===== config.mk =====
export PLATFORM = asap7
export DESIGN_NAME = noc_local_packetizer_flat
export DESIGN_NICKNAME = d
export VERILOG_FILES = /design/src/rtl/noc_local_packetizer_pkg.sv /design/src/rtl/noc_local_packetizer_if.sv /design/src/rtl/noc_local_packetizer_credit.sv /design/src/rtl/noc_local_packetizer.sv /design/src/flat_wrapper.sv
export SDC_FILE = /design/constraint.sdc
export NUM_CORES = 1
export LEC_CHECK = 0
export BUFFER_PORTS_ARGS = -buffer_cell BUFx2_ASAP7_75t_R
export CORE_MARGIN = 1
export CORE_UTILIZATION = 56
export CORNER = TC
export CTS_BUF_LIST = BUFx2_ASAP7_75t_R
export DETAILED_ROUTE_END_ITERATION = 8
export MAX_ROUTING_LAYER = M5
export PLACE_DENSITY = 0.91
export SLEW_MARGIN = 20
export SYNTH_ARGS = -nofsm -noshare
export SYNTH_HDL_FRONTEND = slang
export SYNTH_SLANG_ARGS = --single-unit

===== constraint.sdc =====
# times in ps, capacitances in fF
create_clock -name clk -period 420 [get_ports clk]
set_input_delay 42 -clock clk [delete_from_list [all_inputs] [get_ports clk]]
set_output_delay 42 -clock clk [all_outputs]
set_load 3 [all_outputs]

===== src/rtl/noc_local_packetizer_pkg.sv =====
// Shared constants, FSM state type and head-flit layout for the NI packetizer.
// Latency: n/a (declarations only).
// Backpressure: n/a.
package noc_ni_pkg;

  localparam int FLIT_W  = 8;
  localparam int DST_W   = 4;
  localparam int MAX_LEN = 4;
  localparam int CREDITS = 4;
  localparam int LEN_W   = 3;

  // Head flit layout for 8-bit flits: {dst[3:0], head marker, len[2:0]}
  localparam int DST_MSB  = 7;
  localparam int DST_LSB  = 4;
  localparam int HEAD_BIT = 3;
  localparam int LEN_MSB  = 2;
  localparam int LEN_LSB  = 0;

  typedef enum logic [1:0] {
    IDLE = 2'd0,
    HEAD = 2'd1,
    BODY = 2'd2
  } ni_state_t;

  // Clamp a requested payload length to the largest packet the NI emits.
  function automatic logic [LEN_W-1:0] clamp_len(input logic [LEN_W-1:0] len,
                                                 input logic [LEN_W-1:0] max_len);
    return (len > max_len) ? max_len : len;
  endfunction

endpackage


===== src/rtl/noc_local_packetizer_if.sv =====
// Core-side descriptor/payload handshakes plus router-side flit/credit link.
// Latency: n/a (wires only).
// Backpressure: pkt_ready / pl_ready from the packetizer; credit_in from the router.
interface noc_local_packetizer_if #(
  parameter int FLIT_W = noc_ni_pkg::FLIT_W,
  parameter int DST_W  = noc_ni_pkg::DST_W
);

  logic              pkt_valid;
  logic              pkt_ready;
  logic [DST_W-1:0]  pkt_dst;
  logic [2:0]        pkt_len;

  logic              pl_valid;
  logic              pl_ready;
  logic [FLIT_W-1:0] pl_data;

  logic [FLIT_W-1:0] flit_out;
  logic              flit_write;
  logic              credit_in;
  logic              busy;
`ifdef NI_PKT_CNT_EN
  logic [15:0]       pkt_count;
`endif

  // Packetizer side
  modport slave (
    input  pkt_valid, pkt_dst, pkt_len, pl_valid, pl_data, credit_in,
    output pkt_ready, pl_ready, flit_out, flit_write, busy
`ifdef NI_PKT_CNT_EN
    , output pkt_count
`endif
  );

  // Core + router side
  modport master (
    output pkt_valid, pkt_dst, pkt_len, pl_valid, pl_data, credit_in,
    input  pkt_ready, pl_ready, flit_out, flit_write, busy
`ifdef NI_PKT_CNT_EN
    , input pkt_count
`endif
  );

endinterface


===== src/rtl/noc_local_packetizer_credit.sv =====
// Credit counter tracking free slots in a downstream FIFO (reusable per link).
// Latency: count updates on the clock after issue / credit_in.
// Backpressure: has_credit low at zero; caller must gate issue with it.
module ni_credit_counter #(
  parameter int CREDITS = 4,
  parameter int CNT_W   = $clog2(CREDITS + 1)
) (
  input  logic             clk,
  input  logic             rst,
  input  logic             issue,
  input  logic             credit_in,
  output logic             has_credit,
  output logic [CNT_W-1:0] count
);

  localparam logic [CNT_W-1:0] FULL = CNT_W'(CREDITS);

  // Issue consumes a slot, credit_in returns one; both together cancel, surplus returns saturate.
  always_ff @(posedge clk) begin
    if (rst) begin
      count <= FULL;
    end else if (issue && !credit_in) begin
      count <= count - 1'b1;
    end else if (!issue && credit_in && (count != FULL)) begin
      count <= count + 1'b1;
    end
  end

  assign has_credit = (count != '0);

endmodule


===== src/rtl/noc_local_packetizer.sv =====
// Local-port NI: descriptor + payload words -> head flit + body flits into router FIFO; NI_PKT_CNT_EN adds pkt_count.
// Latency: flit_write/flit_out one cycle after the handshake or head issue; IDLE->HEAD costs one cycle per packet.
// Backpressure: no flit issued without a credit; pl_ready follows credit availability in BODY only.
module noc_local_packetizer #(
  parameter int FLIT_W  = noc_ni_pkg::FLIT_W,
  parameter int DST_W   = noc_ni_pkg::DST_W,
  parameter int MAX_LEN = noc_ni_pkg::MAX_LEN,
  parameter int CREDITS = noc_ni_pkg::CREDITS
) (
  input  logic                 clk,
  input  logic                 rst,
  noc_local_packetizer_if.slave bus
);

  import noc_ni_pkg::*;

  localparam int               CNT_W     = $clog2(CREDITS + 1);
  localparam logic [LEN_W-1:0] MAX_LEN_L = LEN_W'(MAX_LEN);

  ni_state_t         state;
  ni_state_t         state_nxt;
  logic [DST_W-1:0]  dst_q;
  logic [LEN_W-1:0]  len_q;
  logic [LEN_W-1:0]  remaining;
  logic [LEN_W-1:0]  len_eff;
  logic [FLIT_W-1:0] head_flit;
  logic              issue_head;
  logic              issue_body;
  logic              issue;
  logic              has_credit;
  logic [CNT_W-1:0]  credit_cnt;

  assign len_eff = clamp_len(bus.pkt_len, MAX_LEN_L);
  assign issue   = issue_head | issue_body;

  ni_credit_counter #(
    .CREDITS (CREDITS),
    .CNT_W   (CNT_W)
  ) u_credit (
    .clk        (clk),
    .rst        (rst),
    .issue      (issue),
    .credit_in  (bus.credit_in),
    .has_credit (has_credit),
    .count      (credit_cnt)
  );

  // State register; reset abandons any packet in flight.
  always_ff @(posedge clk) begin
    if (rst) state <= IDLE;
    else     state <= state_nxt;
  end

  // Next-state: head waits for a credit, body ends on the last accepted word.
  always_comb begin
    state_nxt = state;
    case (state)
      IDLE: if (bus.pkt_valid) state_nxt = HEAD;
      HEAD: if (has_credit)    state_nxt = (len_q != '0) ? BODY : IDLE;
      BODY: if (issue_body && (remaining == LEN_W'(1))) state_nxt = IDLE;
      default: state_nxt = IDLE;
    endcase
  end

  // Outputs and issue strobes decoded from state and credit availability.
  always_comb begin
    bus.pkt_ready = 1'b0;
    bus.pl_ready  = 1'b0;
    bus.busy      = 1'b1;
    issue_head    = 1'b0;
    issue_body    = 1'b0;
    case (state)
      IDLE: begin
        bus.pkt_ready = 1'b1;
        bus.busy      = 1'b0;
      end
      HEAD: issue_head = has_credit;
      BODY: begin
        bus.pl_ready = has_credit;
        issue_body   = bus.pl_valid && has_credit;
      end
      default: bus.busy = 1'b1;
    endcase
  end

  // Head flit assembled from the latched descriptor.
  always_comb begin
    head_flit                   = '0;
    head_flit[DST_MSB:DST_LSB]  = dst_q;
    head_flit[HEAD_BIT]         = 1'b1;
    head_flit[LEN_MSB:LEN_LSB]  = len_q;
  end

  // Descriptor latch, payload countdown and registered flit output (holds when idle).
  always_ff @(posedge clk) begin
    if (rst) begin
      dst_q          <= '0;
      len_q          <= '0;
      remaining      <= '0;
      bus.flit_out   <= '0;
      bus.flit_write <= 1'b0;
    end else begin
      bus.flit_write <= issue;
      if ((state == IDLE) && bus.pkt_valid) begin
        dst_q     <= bus.pkt_dst;
        len_q     <= len_eff;
        remaining <= len_eff;
      end
      if (issue_head) begin
        bus.flit_out <= head_flit;
      end else if (issue_body) begin
        bus.flit_out <= bus.pl_data;
        remaining    <= remaining - 1'b1;
      end
    end
  end

`ifdef NI_PKT_CNT_EN
  logic pkt_done;
  assign pkt_done = (issue_head && (len_q == '0)) ||
                    (issue_body && (remaining == LEN_W'(1)));

  // Completed-packet counter, wraps naturally at 16 bits.
  always_ff @(posedge clk) begin
    if (rst)           bus.pkt_count <= '0;
    else if (pkt_done) bus.pkt_count <= bus.pkt_count + 16'd1;
  end
`endif

endmodule


===== src/flat_wrapper.sv =====
// flat-port wrapper written by rule: the top's interface ports become plain ports
module noc_local_packetizer_flat import noc_ni_pkg::*;
#(
  parameter int FLIT_W  = noc_ni_pkg::FLIT_W,
  parameter int DST_W   = noc_ni_pkg::DST_W,
  parameter int MAX_LEN = noc_ni_pkg::MAX_LEN,
  parameter int CREDITS = noc_ni_pkg::CREDITS
)
  (clk, rst, bus_pkt_valid, bus_pkt_dst, bus_pkt_len, bus_pl_valid, bus_pl_data, bus_credit_in, bus_pkt_ready, bus_pl_ready, bus_flit_out, bus_flit_write, bus_busy);
  noc_local_packetizer_if #(.FLIT_W(FLIT_W), .DST_W(DST_W)) bus_i ();
  input  logic clk;
  input  logic rst;
  input wire logic [$bits(bus_i.pkt_valid)-1:0] bus_pkt_valid;
  input wire logic [$bits(bus_i.pkt_dst)-1:0] bus_pkt_dst;
  input wire logic [$bits(bus_i.pkt_len)-1:0] bus_pkt_len;
  input wire logic [$bits(bus_i.pl_valid)-1:0] bus_pl_valid;
  input wire logic [$bits(bus_i.pl_data)-1:0] bus_pl_data;
  input wire logic [$bits(bus_i.credit_in)-1:0] bus_credit_in;
  output wire logic [$bits(bus_i.pkt_ready)-1:0] bus_pkt_ready;
  output wire logic [$bits(bus_i.pl_ready)-1:0] bus_pl_ready;
  output wire logic [$bits(bus_i.flit_out)-1:0] bus_flit_out;
  output wire logic [$bits(bus_i.flit_write)-1:0] bus_flit_write;
  output wire logic [$bits(bus_i.busy)-1:0] bus_busy;
  assign bus_i.pkt_valid = bus_pkt_valid;
  assign bus_i.pkt_dst = bus_pkt_dst;
  assign bus_i.pkt_len = bus_pkt_len;
  assign bus_i.pl_valid = bus_pl_valid;
  assign bus_i.pl_data = bus_pl_data;
  assign bus_i.credit_in = bus_credit_in;
  assign bus_pkt_ready = bus_i.pkt_ready;
  assign bus_pl_ready = bus_i.pl_ready;
  assign bus_flit_out = bus_i.flit_out;
  assign bus_flit_write = bus_i.flit_write;
  assign bus_busy = bus_i.busy;
  noc_local_packetizer #(.FLIT_W(FLIT_W), .DST_W(DST_W), .MAX_LEN(MAX_LEN), .CREDITS(CREDITS)) u_core (.clk(clk), .rst(rst), .bus(bus_i));
endmodule

===== asap7_excerpts/config.mk =====
# Excerpt of asap7/config.mk
# A value set with ?= is a default, which the design's own settings replace.
export DONT_USE_CELLS          = *x1p*_ASAP7* *xp*_ASAP7*
export DONT_USE_CELLS          += SDF* ICG*
export IO_PLACER_H             ?= M4
export IO_PLACER_V             ?= M5
export MIN_ROUTING_LAYER       ?= M2
export MIN_CLK_ROUTING_LAYER   ?= M4
export MAX_ROUTING_LAYER       ?= M7

===== asap7_excerpts/tech.lef =====
# Excerpt of asap7/lef/asap7_tech_1x_201209.lef
LAYER M2
  TYPE ROUTING ;
  DIRECTION HORIZONTAL ;
  WIDTH 0.018 ;
  PITCH 0.045 0.036 ;
END M2
LAYER M3
  TYPE ROUTING ;
  DIRECTION VERTICAL ;
  PITCH 0.036 ;
  WIDTH 0.018 ;
END M3
LAYER M4
  TYPE ROUTING ;
  DIRECTION HORIZONTAL ;
  PITCH 0.048 ;
  WIDTH 0.024 ;
END M4
LAYER M5
  TYPE ROUTING ;
  DIRECTION VERTICAL ;
  PITCH 0.048 ;
  WIDTH 0.024 ;
END M5
LAYER M6
  TYPE ROUTING ;
  DIRECTION HORIZONTAL ;
  PITCH 0.064 ;
  WIDTH 0.032 ;
END M6
LAYER M7
  TYPE ROUTING ;
  DIRECTION VERTICAL ;
  PITCH 0.064 ;
  WIDTH 0.032 ;
  TYPE ROUTING ;
  DIRECTION VERTICAL ;
END M7
# Excerpt of asap7/lef/asap7sc7p5t_28_R_1x_220121a.lef
SITE asap7sc7p5t
  CLASS CORE ;
  SIZE 0.054 BY 0.270 ;
END asap7sc7p5t

===== asap7_excerpts/setRC.tcl =====
# Excerpt of asap7/setRC.tcl
# kohm/um and fF/um, for estimates until the routed wires are extracted.
set_layer_rc -layer M2 -resistance 4.62311E-02 -capacitance 1.84542E-01
set_layer_rc -layer M3 -resistance 3.63251E-02 -capacitance 1.53955E-01
set_layer_rc -layer M4 -resistance 2.03083E-02 -capacitance 1.89434E-01
set_layer_rc -layer M5 -resistance 1.93005E-02 -capacitance 1.71593E-01
set_layer_rc -layer M6 -resistance 1.18619E-02 -capacitance 1.76146E-01
set_layer_rc -layer M7 -resistance 1.25311E-02 -capacitance 1.47030E-01
set_wire_rc -signal -resistance 3.23151E-02 -capacitance 1.73323E-01
set_wire_rc -clock -resistance 5.13971E-02 -capacitance 1.44549E-01

===== asap7_excerpts/cells.lib =====
/* An excerpt, not the whole library; the values are those that the flow read. It holds, for a
   selection of cell families, the type with the most total area after synthesis of run 1. Some
   cells of the worst setup path after layout of run 1 are included. Delay tables are given for some
   arcs of that path. The other tables are samples, cut to their first index points. Units and
   nominal conditions, the same in each file, are given once. Other cells, attributes and tables are
   omitted. */
/* asap7/lib/NLDM/asap7sc7p5t_AO_RVT_TT_nldm_211120.lib.gz */
library (asap7sc7p5t_AO_RVT_TT_nldm_211120) {
  delay_model : table_lookup;
  capacitive_load_unit (1,ff);
  leakage_power_unit : "1pW";
  time_unit : "1ps";
  voltage_unit : "1V";
  nom_temperature : 25;
  nom_voltage : 0.7;
  operating_conditions (PVT_0P7V_25C) {
    process : 1;
    temperature : 25;
    voltage : 0.7;
  }
  cell (AOI211x1_ASAP7_75t_R) {
    area : 0.17496;
    leakage_power () {
      value : 89.8689;
    }
    pin (Y) {
      direction : output;
      function : "(!A1 * !B * !C) + (!A2 * !B * !C)";
    }
    pin (A1) {
      direction : input;
      capacitance : 0.821352;
    }
    pin (A2) {
      direction : input;
      capacitance : 0.905058;
    }
    pin (B) {
      direction : input;
      capacitance : 0.880672;
    }
    pin (C) {
      direction : input;
      capacitance : 0.96419;
    }
  }
}
/* asap7/lib/NLDM/asap7sc7p5t_OA_RVT_TT_nldm_211120.lib.gz */
library (asap7sc7p5t_OA_RVT_TT_nldm_211120) {
  lu_table_template (delay_template_7x7_x1) {
    variable_1 : input_net_transition;
    variable_2 : total_output_net_capacitance;
  }
  power_lut_template (power_template_7x7_x1) {
    variable_1 : input_transition_time;
    variable_2 : total_output_net_capacitance;
  }
  cell (OA211x2_ASAP7_75t_R) {
    area : 0.11664;
    leakage_power () {
      value : 158.446;
    }
    pin (Y) {
      direction : output;
      function : "(A1 * B * C) + (A2 * B * C)";
      internal_power () {
        related_pin : "C";
        when : "(!A1 * A2 * B)";
        rise_power (power_template_7x7_x1) {
          index_1 ("5, 10, 20");
          index_2 ("1.44, 2.88, 5.76");
          values ( \
            "0.182451, 0.188444, 0.196101", \
            "0.18054, 0.186668, 0.194851", \
            "0.179179, 0.184837, 0.192528" \
          );
        }
      }
    }
    pin (A1) {
      direction : input;
      capacitance : 0.488092;
    }
    pin (A2) {
      direction : input;
      capacitance : 0.516908;
    }
    pin (B) {
      direction : input;
      capacitance : 0.393812;
    }
    pin (C) {
      direction : input;
      capacitance : 0.404454;
    }
  }
  cell (OA21x2_ASAP7_75t_R) {
    area : 0.10206;
    pin (Y) {
      direction : output;
      function : "(A1 * B) + (A2 * B)";
      timing () {
        related_pin : "A1";
        timing_sense : positive_unate;
        timing_type : combinational;
        cell_rise (delay_template_7x7_x1) {
          index_1 ("5, 10, 20, 40, 80, 160, 320");
          index_2 ("1.44, 2.88, 5.76, 11.52, 23.04, 46.08, 92.16");
          values ( \
            "21.0349, 24.7127, 31.0961, 42.888, 65.8592, 111.526, 202.702", \
            "22.5516, 26.2269, 32.6024, 44.4034, 67.3865, 113.053, 204.213", \
            "25.8528, 29.4723, 35.859, 47.6353, 70.6087, 116.278, 207.46", \
            "31.4207, 35.1185, 41.488, 53.3278, 76.3307, 122.024, 213.208", \
            "39.0918, 42.889, 49.3248, 61.2205, 84.3366, 130.022, 221.215", \
            "49.5126, 53.5061, 60.0619, 71.9549, 95.0135, 140.977, 232.102", \
            "62.9081, 67.4055, 74.4146, 86.3333, 109.276, 155.125, 246.276" \
          );
        }
      }
    }
    pin (A1) {
      direction : input;
      capacitance : 0.554684;
    }
    pin (A2) {
      direction : input;
      capacitance : 0.584891;
    }
    pin (B) {
      direction : input;
      capacitance : 0.572654;
    }
  }
}
/* asap7/lib/NLDM/asap7sc7p5t_SEQ_RVT_TT_nldm_220123.lib */
library (asap7sc7p5t_SEQ_RVT_TT_nldm_220123) {
  lu_table_template (delay_template_7x7) {
    variable_1 : input_net_transition;
    variable_2 : total_output_net_capacitance;
  }
  power_lut_template (passive_power_template_7x1) {
    variable_1 : input_transition_time;
  }
  cell (DFFHQNx1_ASAP7_75t_R) {
    area : 0.2916;
    leakage_power () {
      value : 229.737;
    }
    pin (QN) {
      direction : output;
      function : "IQN";
      timing () {
        related_pin : "CLK";
        timing_sense : non_unate;
        timing_type : rising_edge;
        cell_fall (delay_template_7x7) {
          index_1 ("5, 10, 20, 40, 80, 160, 320");
          index_2 ("0.72, 1.44, 2.88, 5.76, 11.52, 23.04, 46.08");
          values ( \
            "45.3965, 50.6291, 58.9449, 71.3712, 92.0028, 130.155, 205.035", \
            "47.1353, 52.3665, 60.6831, 73.1098, 93.7363, 131.906, 206.78", \
            "50.4067, 55.6394, 63.9543, 76.3841, 97.0178, 135.181, 210.049", \
            "56.0443, 61.2689, 69.5821, 82.014, 102.663, 140.816, 215.688", \
            "63.7522, 69.0054, 77.3232, 89.7627, 110.403, 148.556, 223.446", \
            "74.2208, 79.4393, 87.7537, 100.194, 120.85, 159.017, 233.905", \
            "88.24, 93.4425, 101.744, 114.199, 134.848, 173.039, 247.907" \
          );
        }
      }
    }
    pin (CLK) {
      direction : input;
      capacitance : 0.474736;
      internal_power () {
        when : "(!D * !QN)";
        fall_power (passive_power_template_7x1) {
          index_1 ("5, 10, 20");
          values ( \
            "0.573837, 0.570405, 0.564506" \
          );
        }
      }
    }
    pin (D) {
      direction : input;
      capacitance : 0.558822;
    }
    ff (IQN,IQNN) {
      clocked_on : "CLK";
      next_state : "!D";
    }
  }
}
/* asap7/lib/NLDM/asap7sc7p5t_SIMPLE_RVT_TT_nldm_211120.lib.gz */
library (asap7sc7p5t_SIMPLE_RVT_TT_nldm_211120) {
  cell (AND3x1_ASAP7_75t_R) {
    area : 0.08748;
    leakage_power () {
      value : 100.76;
    }
    pin (Y) {
      direction : output;
      function : "(A * B * C)";
    }
    pin (A) {
      direction : input;
      capacitance : 0.589755;
    }
    pin (B) {
      direction : input;
      capacitance : 0.553015;
    }
    pin (C) {
      direction : input;
      capacitance : 0.55229;
    }
  }
  cell (NAND2x1_ASAP7_75t_R) {
    area : 0.08748;
    leakage_power () {
      value : 91.2355;
    }
    pin (Y) {
      direction : output;
      function : "(!A) + (!B)";
    }
    pin (A) {
      direction : input;
      capacitance : 0.990183;
    }
    pin (B) {
      direction : input;
      capacitance : 0.990331;
    }
  }
}

[Yosys cells after proc, flatten, opt, wreduce, memory -nomap -nowiden]
Cells that the tools add are included.
Operators by class
  eq/ne operators: 7
  bitwise logic cells: 1
  reduce and logical (&&, ||, !) cells: 14
  add/sub/neg operators: 3
  muxes and demuxes: 18
  $lt $le $gt $ge: 1
Operator list (number)
  $mux 3: 6
  $mux 8: 2
  $mux 2: 4
  $logic_and 1x1->1: 6
  $pmux 2 s3: 1
  $reduce_bool 3->1: 2
  $sub 3x1->3 const B: 2
  $mux 1: 5
  $ne 2x1->1 const B: 2
  $reduce_bool 2->1: 2
  $add 3x1->3 const B: 1
  $eq 3x1->1 const B: 1
  $gt 3x3->1 const B: 1
  $ne 3x3->1 const B: 1
  $reduce_and 3->1: 1
  $eq 2x1->1 const B: 1
  $eq 2x2->1 const B: 1
  $logic_not 1->1: 2
  $logic_not 2->1: 1
  $ne 2x2->1 const B: 1
  $or 1x1->1: 1
Storage, ports and cells
  output and inout bits: 12
  logic and storage cells: 51
  bits in registers: 24

[Depth between registers and ports, before layout]
Gate-level depths: netlist of run 1.
  depth in word-level cells: 9
  mapped depth: 7
  depth with buffers taken out: 5

[Modules after synthesis]
A second synthesis of run 1 with hierarchy kept.
Unflattened totals
  cell total of the unflattened synthesis: 146
  area, all modules: 18.633 sq um
By module, submodules not included
  noc_local_packetizer: seq. area each 6.124 sq um, instances 1, area each 15.659 sq um, cells an instance 120
  ni_credit_counter: seq. area each 0.875 sq um, instances 1, area each 2.974 sq um, cells an instance 26

[Worst setup path before layout of run 1]
Ideal clock, no wire load.
  path type: register -> register
  from: register u_core.u_credit.count[1]
  to: register u_core.u_credit.count[1]
  cell stages (with the launch flop): 7
  period minus slack after synthesis: 253.0 ps
  setup time: 17.9 ps
  data arrival time: 235.1 ps
  buffers on the path: 1
  slack: 167.0 ps
  cell sequence: DFFHQNx1 NAND3x1 AND4x1 BUFx6f OA211x2 OA21x2 OA21x2
On the way
  cells in the longest elaborated chain, start to end: 8
  elaborated cells between the ends (all ways): 15
  classes of those cells: add/sub: 2; eq/ne: 1; mux: 4; bitwise: 1; reduce/logical: 7
RTL lines
  start, declared: line noc_local_packetizer_credit.sv:13  | output logic [CNT_W-1:0] count
  start signal, assigned: line noc_local_packetizer_credit.sv:23  | count <= count - 1'b1;
  start signal, assigned: line noc_local_packetizer_credit.sv:25  | count <= count + 1'b1;
  $reduce_bool 3->1: line noc_local_packetizer_credit.sv:29  | assign has_credit = (count != '0);
  $logic_and 1x1->1: line noc_local_packetizer.sv:80  | issue_body = bus.pl_valid && has_credit;
  $mux 1: line noc_local_packetizer.sv:72  | case (state)
  $or 1x1->1: line noc_local_packetizer.sv:34  | assign issue = issue_head | issue_body;
  $logic_not 1->1: line noc_local_packetizer_credit.sv:24  | end else if (!issue && credit_in && (count != FULL)) begin
  $logic_and 1x1->1 (2 in series): line noc_local_packetizer_credit.sv:24
  $reduce_bool 2->1 (no source line)
Several ways; a longest one is shown, not always the timed one. The select of a mux whose other input is x is not followed.
A chain may end at the register's enable or synchronous reset.

[Worst setup path after layout of run 1]
Same ends and word-level chain as after synthesis.

[Use of the excerpt's cells after synthesis of run 1]
Cells by type
  DFFHQNx1: number 24, total area 6.998 sq um
  OA211x2: number 15, total area 1.750 sq um
  NAND2x1: number 13, total area 1.137 sq um
  AOI211x1: number 6, total area 1.050 sq um
  AND3x1: number 11, total area 0.962 sq um
  OA21x2: number 9, total area 0.919 sq um
  types not in the excerpt (20): number 64, total area 5.205 sq um
  all cells: number 142, total area 18.021 sq um

[Worst setup path after layout of run 1, arc by arc]
With extracted wires. A load is pins plus wire; the timer also models wire resistance, so a delay can differ from the table's value at that load.
Start of the path
  path type: register -> register
  clock arrival at the launching flip-flop: 50.1 ps
Arc by arc
  DFFHQNx1: arc CLK->QN, edge in and out rise->fall, input wire delay 0.0 ps, input transition 40.9 ps, load capacitance 5.34 fF, cell delay 80.2 ps
  NAND3x1: arc B->Y, edge in and out fall->rise, input wire delay 0.4 ps, input transition 52.5 ps, load capacitance 2.00 fF, cell delay 33.4 ps
  AND4x1: arc D->Y, edge in and out rise->rise, input wire delay 0.2 ps, input transition 36.0 ps, load capacitance 15.98 fF, cell delay 96.0 ps
  OA211x2: arc A2->Y, edge in and out rise->rise, input wire delay 0.3 ps, input transition 154.6 ps, load capacitance 1.94 fF, cell delay 54.6 ps
  OA21x2: arc A1->Y, edge in and out rise->rise, input wire delay 0.1 ps, input transition 19.9 ps, load capacitance 0.76 fF, cell delay 24.1 ps
  OA21x2: arc A2->Y, edge in and out rise->rise, input wire delay 0.1 ps, input transition 10.2 ps, load capacitance 0.67 fF, cell delay 20.1 ps
At the end point
  data arrival time: 359.4 ps
  data required time: 463.5 ps
  slack: 104.1 ps

==> flow_summary.ini, run 1 <==
[sta]
slew_violations = 0
holdWs_ps = 11.1
fmax_mhz = 3170
post-route-period-util_pct = 75.2
fin_setup_tns_ps = 0
setup_violations = 0
rsz0062_at_grt = no
skew_ps = 4.71
finalHoldViolCount = 0
tightest_slew_ps = 155
slew_headroom_pct = 51.5
fin_crit_ps = 316

[logic_synthesis]
synth.avg_cell_area_sq_um = 0.127
yosysWarnings = 1
synth_cell_type_count = 26
synth_fp_nets = 162
ys_ff_latch = 24
synthCells = 142
netlist_area_sq_um = 18.0
ys_seq_area_share_pct = 38.8

[worst_setup_path]
worst_setup_path_start_kind = register
slowest_stage = AND4x1
critPathKind = reg2reg
slowest_delay_ps = 96
path_cells = NAND3x1 -> AND4x1 -> OA211x2 -> OA21x2 -> OA21x2
required_ps = 464
cp_max_fo = 21
crit_family = simple AND/OR/NAND/NOR gates
crit_top_cell = OA21x2
reg2reg_slack_ps = 104
cp.arrival_ps = 359
crit_buf_inv = 0
crit_path_end_kind = register

[global_route]
use_m2_pct = 16.2
grtUsagem4_pct = 2.26
grt_pass1_vias = 1340
grt_pass1_wl_um = 552
use_m3_pct = 13.5
grt-ovfl-total = 0
grt_usage_pct = 9.38
grt_max_degree = 22
busiest_layer = M2

[clocking]
postCtsSetupRepairBufs = 0
root_buffer = BUFx2
htreeDepth = 1
cts_sinks = 24
clk_pin_slew_ps = 41
hold_buffers = 0
cts_buffers = 3
clock_latency_ps = 50
cts_buffer_depth = 2
cts_resized = 0
cts_tree = done

[detailed_routing]
vias = 1336
antenna_left = 0
wl_per_cell_um = 1.53
viasPerCell = 6.39
drc_errors = 0
first_pass_iters = 2
routed_wl_um = 320
first_iter_violations = 21

[floorplanning]
initial_core_util_pct = 59.4
die_area_sq_um = 58.9
die_h_um = 7.67
ios = 32
dieWidth_um = 7.67
row_count = 20
core_area_sq_um = 30.3

[run]
drv_cap = 0

[power_and_ir_drop]
pwr-share-seq_pct = 54.8
irDropWorstVdd_mv = 3.55
power_frac_comb_pct = 26.0
p_clk_share_pct = 19.2
p_switching_w = 0.0000450
power.density_nw_per_um2 = 7050
p_sw_share_pct = 30.4
p_leak_nw = 17.5
p_int_w = 0.000103

[layout]
diodes = 0
finalNetCount = 190
fillers = 161
regArea_sq_um = 7.00
multiInputGateArea_sq_um = 9.42
area_delta_synth_final_pct = 16.6
drive_gt1_share_pct = 40.2

[place]
io_buffers = 31
place.gp.congestion = 0.509
hpwlAfterDp_um = 240

[outcome]
status = completed

[hold_path]
min_path_type = in2reg
==> sequential cells by signal, indices dropped and copies added, names as in the netlist <==
name,cells
u_core.bus.flit_out,8
u_core.bus.flit_write,1
u_core.dst_q,4
u_core.len_q,3
u_core.remaining,3
u_core.state,2
u_core.u_credit.count,3
==> cell type report <==
class	count	area share, %
clock buffers	3	1.04
clock inverters	1	0.278
inverters	20	4.23
multi-input cells	90	44.8
flip-flops and latches	24	33.3
well taps	40	5.55
repair buffers	31	10.8
==> cells in the mapped netlist <==
cell type  count  area share (%)
INVx1         19             4.6
AOI21x1        3             1.9
AND4x2         1            0.65
BUFx6f         1            0.81
NOR2x1         5             2.4
OA211x2       15             9.7
AO21x1         5             2.4
OR5x1          1            0.65
BUFx2          3             1.2
OR3x1          7             3.4
AND3x1        11             5.3
AOI211x1       6             5.8
OR4x1          1            0.57
OA21x2         9             5.1
AND4x1         3             1.7
NAND3x1        1            0.89
OR4x2          1            0.65
AOI22x1        1            0.81
NAND2x1       13             6.3
BUFx3          4             1.9
AND3x2         1            0.57
AND2x2         4             1.9
INVx2          1            0.32
NOR3x1         1            0.89
OR2x2          1            0.49
DFFHQNx1      24              39
==> stage by stage <==
step / instances / setup WS (ps) / power [W] / cell area (sq um) / util, %
2_1_floorplan: 142 / 167 / 0.000114 / 18.0 / -
3_3_place_gp: 205 / 107 / 0.000122 / 20.7 / 68.4
3_5_place_dp: 205 / 102 / 0.000123 / 20.7 / 68.4
4_1_cts: 209 / 102 / 0.000149 / 21.0 / 69.3
5_1_grt: 209 / 93.1 / 0.000153 / 21.0 / 69.3
6_report: 209 / 104 / 0.000148 / 21.0 / 69.3
==> placed cells by master (no fill, tap or decap) <==
master     n
AND2x2     4
DFFHQNx1  24
BUFx2     34
OA21x2     9
AOI22x1    1
AND3x1    11
NOR3x1     1
OA211x2   15
AND4x2     1
OR5x1      1
AOI21x1    3
AND3x2     1
AND4x1     3
AOI211x1   6
OR4x1      1
OR4x2      1
INVx1     19
NOR2x1     5
OR3x1      7
NAND2x1   13
OR2x2      1
NAND3x1    1
AO21x1     5
INVx2      2
==> metal layers <==
metal / routed length, um / up-vias
M3: 146 / 82
M6: 0 / 0
M2: 127 / 683
M5: 19 / 0
M1: - / 548
M7: 0 / -
M4: 27 / 23
==> tightest hold or removal path, stage by stage <==
cell and delay, ps:
BUFx2 18, AOI22x1 11, AOI21x1 10
==> cells by family (layout without fill, tap and decap cells) <==
kind of cell | Yosys count | count (layout) | share of synthesized area (%)
AOI/OAI and AO/OA | 39 | 39 | 25.8
buffers and inverters | 28 | 55 | 8.90
and+or+nand+nor | 51 | 51 | 26.5
DFF | 24 | 24 | 38.8
==> power groups by stage <==
stage	clock network (W)	registers, W	logic (W)
after floorplan	0	0.0000831	0.0000314
after global placement	0	0.0000840	0.0000379
after detailed placement	0	0.0000841	0.0000385
after CTS	0.0000290	0.0000811	0.0000387
after global routing	0.0000313	0.0000816	0.0000403
final	0.0000285	0.0000811	0.0000385
==> final timing paths <==
| check | cells past startpoint | endpoint | from |
|---|---|---|---|
| worst max-delay path | 5 | u_core.u_credit.count[1] | u_core.u_credit.count[1] |
| worst max register to register | 5 | u_core.u_credit.count[1] | u_core.u_credit.count[1] |
| worst min register to register | 1 | u_core.bus.flit_out[4] | u_core.dst_q[0] |
| worst min-delay path | 3 | u_core.remaining[2] | bus_pkt_len[2] |
Note: power is estimated with default switching activity, not from simulation.
==> inputs of run 2 (changes only) <==
Settings changed: CORE_UTILIZATION 56 to 50, PLACE_DENSITY 0.91 to 0.86.
Clock period 420 ps to 270 ps, I/O delays scaled along.
==> run 2 against run 1 <==
  * Clock power is 65% higher
  * Highest routed layer unchanged
  * Critical endpoint is now u_core.bus.flit_out[5]
  * Cell count up 8.1%
  * Largest power group unchanged
  * Combinational power grew 78%
  * Count of clock-buffer cells in the layout is the same
  * Core utilization decreased by 2.8 points
==> flow_summary.ini, run 2 (synthesis results as in run 1) <==
[floorplanning]
die_h_um = 8.00
ios = 32
core_area_sq_um = 33.7
row_count = 21
initial_core_util_pct = 53.5
dieWidth_um = 8.00
die_area_sq_um = 64.0

[sta]
fin_setup_tns_ps = 0
finalHoldViolCount = 0
skew_ps = 4.87
setup_violations = 0
slew_headroom_pct = 67.2
fin_crit_ps = 261
fmax_mhz = 3830
tightest_slew_ps = 105
rsz0062_at_grt = no
post-route-period-util_pct = 96.7
slew_violations = 0
holdWs_ps = 9.26

[worst_setup_path]
critPathKind = reg2reg
r2r_end = u_core.bus.flit_out[5]
slowest_stage = DFFHQNx1
worst_setup_path_start_kind = register
slowest_delay_ps = 66
path_cells = BUFx3 -> AND3x2 -> OR4x2 -> OR2x2 -> OA211x2 -> OA21x2
reg2reg_from = u_core.u_credit.count[2]
cp.arrival_ps = 315
crit_family = simple AND/OR/NAND/NOR gates
reg2reg_slack_ps = 9
required_ps = 324
cp_max_fo = 8
crit_buf_inv = 1
reg2regPathDepth = 6
crit_path_end_kind = register

[detailed_routing]
wl_per_cell_um = 1.56
viasPerCell = 6.30
first_pass_iters = 3
vias = 1423
first_iter_violations = 42
routed_wl_um = 353
antenna_left = 0
drc_errors = 0

[global_route]
grt_pass1_wl_um = 585
grt_usage_pct = 8.95
grt_pass1_vias = 1414
grt_max_degree = 17
grt-ovfl-total = 0

[layout]
layout_common_cells = BUFx2 (40), DFFHQNx1 (24), INVx1 (19)
layout_commonest_cell = BUFx2
final_area_sq_um = 22.4
largest_register = u_core.bus.flit_out
drive_gt1_share_pct = 45.7
instances_no_fill = 226
final_util_pct = 66.5
regArea_sq_um = 7.00
multiInputGateArea_sq_um = 9.43
area_delta_synth_final_pct = 24.2
fillers = 177
top_regs = u_core.bus.flit_out: 8 flops, u_core.dst_q: 4 flops
diodes = 0
finalNetCount = 205
largest_reg_flops = 8

[place]
place_inst = 216
hpwlAfterDp_um = 277
postPlaceCellArea_sq_um = 21.6
place.gp.congestion = 0.551
io_buffers = 31

[power_and_ir_drop]
power.density_nw_per_um2 = 10700
irDropWorstVdd_mv = 2.97
p_leak_nw = 19.6

[hold_path]
min_path_cells = 3
min_path_type = in2reg
hold_end = u_core.len_q[1]
hold_path.startpoint = bus_pkt_len[1]

[clocking]
clk_pin_slew_ps = 42
root_buffer = BUFx2
cts_buffers = 3
cts_sinks = 24
cts_buffer_depth = 2
clock_latency_ps = 51
cts_tree = done
htreeDepth = 1
postCtsSetupRepairBufs = 0

[run]
drv_cap = 0

[outcome]
status = completed
run 2: cell type report:
cell class	count	area share, %
well taps	42	5.47
multi-input cells	90	42.1
repair buffers	46	15.8
clock buffers	3	0.977
flip-flops and latches	24	31.3
clock inverters	1	0.326
inverters	20	3.97
run 2: power breakdown:
part           total (W)  internal [W]  switching [W]
Sequential      0.000124      0.000117     0.00000672
Combinational  0.0000686     0.0000353      0.0000333
Clock          0.0000471     0.0000132      0.0000339
Total           0.000240      0.000166      0.0000740
run 2: per-layer routing:
metal	vias to the layer above	wire, um	global-route usage [%]
M2	744	130	14.0
M1	578	-	-
M4	23	24	1.51
M6	0	0	-
M7	-	0	-
M3	78	179	14.6
M5	0	19	3.29
run 2: worst max-delay path by stage:
stage          cells after the start                       end                     start  slack, ps
2_1_floorplan                      6  u_core.u_credit.count[1]  u_core.u_credit.count[1]         17
3_3_place_gp                       6    u_core.bus.flit_out[5]  u_core.u_credit.count[2]         14
3_5_place_dp                       6    u_core.bus.flit_out[5]  u_core.u_credit.count[0]         12
4_1_cts                            6    u_core.bus.flit_out[2]  u_core.u_credit.count[1]          6
5_1_grt                            7  u_core.u_credit.count[2]  u_core.u_credit.count[0]          6
6_report                           6    u_core.bus.flit_out[5]  u_core.u_credit.count[2]          9
run 2: worst register-to-register path: stages, from the launching register on:
cell      delay, ps
DFFHQNx1         66
BUFx3            28
AND3x2           23
OR4x2            59
OR2x2            29
OA211x2          34
OA21x2           24
run 2: what timing repair did:
action / 4_1_cts / 5_1_grt
resized for setup: 0 / 1
endpoints found under the hold margin: 1 / 7
setup endpoints to repair: 0 / 1
hold buffers: 1 / 5
run 2: metrics by stage:
stage               worst slack, ps  power [W]
CTS                            6.16   0.000239
floorplan                      17.0   0.000178
detailed placement             12.5   0.000196
finish                         8.93   0.000240
global route                   5.78   0.000247
global placement               14.4   0.000194
==> inputs of run 3 (changes only) <==
Settings changed: CORE_ASPECT_RATIO set to 1.1.
==> run 3 against run 2 <==
  * Via count fell by 0.70%
  * Global-route usage rose by 0.19 points
  * Count of clock-buffer cells in the layout did not move
  * Core utilization fell by 2.8 points
  * Maximum frequency rose by 0.53%
  * First-iteration DRC count did not move
  * Critical path type unchanged
  * Worst hold slack improved by 0.35 ps
  * Largest cell class unchanged
==> flow_summary.ini, run 3 (synthesis results as in run 1) <==
[run]
drv_cap = 0

[clocking]
htreeDepth = 1
postCtsSetupRepairBufs = 0
cts_buffers = 3
cts_buffer_depth = 2
clock_latency_ps = 51
cts_sinks = 24
clk_pin_slew_ps = 44
root_buffer = BUFx2
cts_tree = done

[power_and_ir_drop]
power.density_nw_per_um2 = 10600
irDropWorstVdd_mv = 6.67
p_leak_nw = 19.5
finalPower_w = 0.000238

[worst_setup_path]
cp.arrival_ps = 313
reg2reg_from = u_core.u_credit.count[0]
reg2reg_slack_ps = 10
crit_path_end_kind = register
cp_max_fo = 8
worst_setup_path_start_kind = register
reg2regPathDepth = 6
required_ps = 324
critPathKind = reg2reg
r2r_end = u_core.remaining[1]

[layout]
multiInputGateArea_sq_um = 9.43
regArea_sq_um = 7.00
fillers = 182
final_util_pct = 63.6
layout_commonest_cell = BUFx2
largest_register = u_core.bus.flit_out
area_delta_synth_final_pct = 24.4
diodes = 0
top_regs = u_core.bus.flit_out: 8 flops, u_core.dst_q: 4 flops
layout_common_cells = BUFx2 (40), DFFHQNx1 (24), INVx1 (19)
drive_gt1_share_pct = 45.4
largest_reg_flops = 8
finalNetCount = 204

[sta]
slew_violations = 0
fin_crit_ps = 260
fmax_mhz = 3850
setup_violations = 0
slew_headroom_pct = 67.9
finalHoldViolCount = 0
rsz0062_at_grt = no
skew_ps = 6.11
post-route-period-util_pct = 96.2
fin_ws_ps = 10.3
fin_setup_tns_ps = 0
tightest_slew_ps = 103

[detailed_routing]
vias = 1413
viasPerCell = 6.17
routed_wl_um = 349
first_pass_iters = 2
antenna_left = 0
first_iter_violations = 42
drc_errors = 0
wl_per_cell_um = 1.52

[global_route]
grt_usage_pct = 9.14
grt_max_degree = 17
grt_pass1_vias = 1416
grt_pass1_wl_um = 588
grt-ovfl-total = 0

[floorplanning]
die_area_sq_um = 64.1
dieWidth_um = 7.72
die_h_um = 8.30
core_area_sq_um = 35.2
initial_core_util_pct = 51.2
row_count = 23
ios = 32

[place]
place.gp.congestion = 0.527
dp_slack_ps = 12.9
hpwlAfterDp_um = 269
io_buffers = 31

[hold_path]
min_path_type = in2reg
hold_path.startpoint = bus_pkt_len[1]
min_path_cells = 3
hold_end = u_core.len_q[1]

[outcome]
status = completed
==> run 3: cell types whose count changed in the layout (fill, tap and decap cells not counted), sizes merged <==
cell | before | now
BUF | 49 | 48
==> run 3: worst max path at each step <==
stage                                     to                     start  slack (ps)
global route          u_core.bus.flit_out[2]  u_core.u_credit.count[2]           5
global placement      u_core.bus.flit_out[5]  u_core.u_credit.count[2]          18
detailed placement       u_core.remaining[1]  u_core.u_credit.count[0]          13
CTS                   u_core.bus.flit_out[2]  u_core.u_credit.count[2]           6
floorplan           u_core.u_credit.count[1]  u_core.u_credit.count[1]          17
finish                   u_core.remaining[1]  u_core.u_credit.count[0]          10
==> run 3: area by class of cell <==
cell class | count | share of cell area (%)
multi-input combinational | 90 | 42.1
clock buffer | 3 | 0.976
tap | 46 | 5.99
timing repair buffer | 45 | 15.4
inverter | 20 | 3.97
sequential | 24 | 31.2
clock inverter | 1 | 0.325
==> run 3: critical path: stages, from the launching register on <==
cell,delay [ps]
DFFHQNx1,67
BUFx3,28
AND3x2,22
OR4x2,58
OA211x2,39
OR3x1,30
AND2x2,20
==> run 3: through the flow <==
stage                     cell area (sq um)  cells  hold slack, ps
after global routing                   22.4    229            7.57
final                                  22.4    229            9.61
after CTS                              22.0    224           0.799
after global placement                 21.7    219            57.0
after floorplan                        18.0    142            34.4
after detailed placement               21.7    219            57.9
==> run 3: what timing repair did <==
action	in CTS	in global routing
hold buffers	1	5
endpoints found under the setup margin	0	6
resized for setup	0	1
endpoints found under the hold margin	1	5
==> run 3: where the power goes <==
group / leakage, nW / internal, W / switching [W] / total [W]
clock: 0.281 / 0.0000131 / 0.0000328 / 0.0000460
combinational: 13.9 / 0.0000349 / 0.0000331 / 0.0000680
sequential: 5.37 / 0.000117 / 0.00000675 / 0.000124
==> run 3: metal layers <==
metal / vias to the layer above / routed length [um] / global-route usage (%)
M7: - / 0 / -
M3: 84 / 176 / 14.8
M5: 0 / 23 / 3.57
M4: 31 / 28 / 1.69
M6: 0 / 0 / -
M1: 576 / - / -
M2: 722 / 121 / 14.1
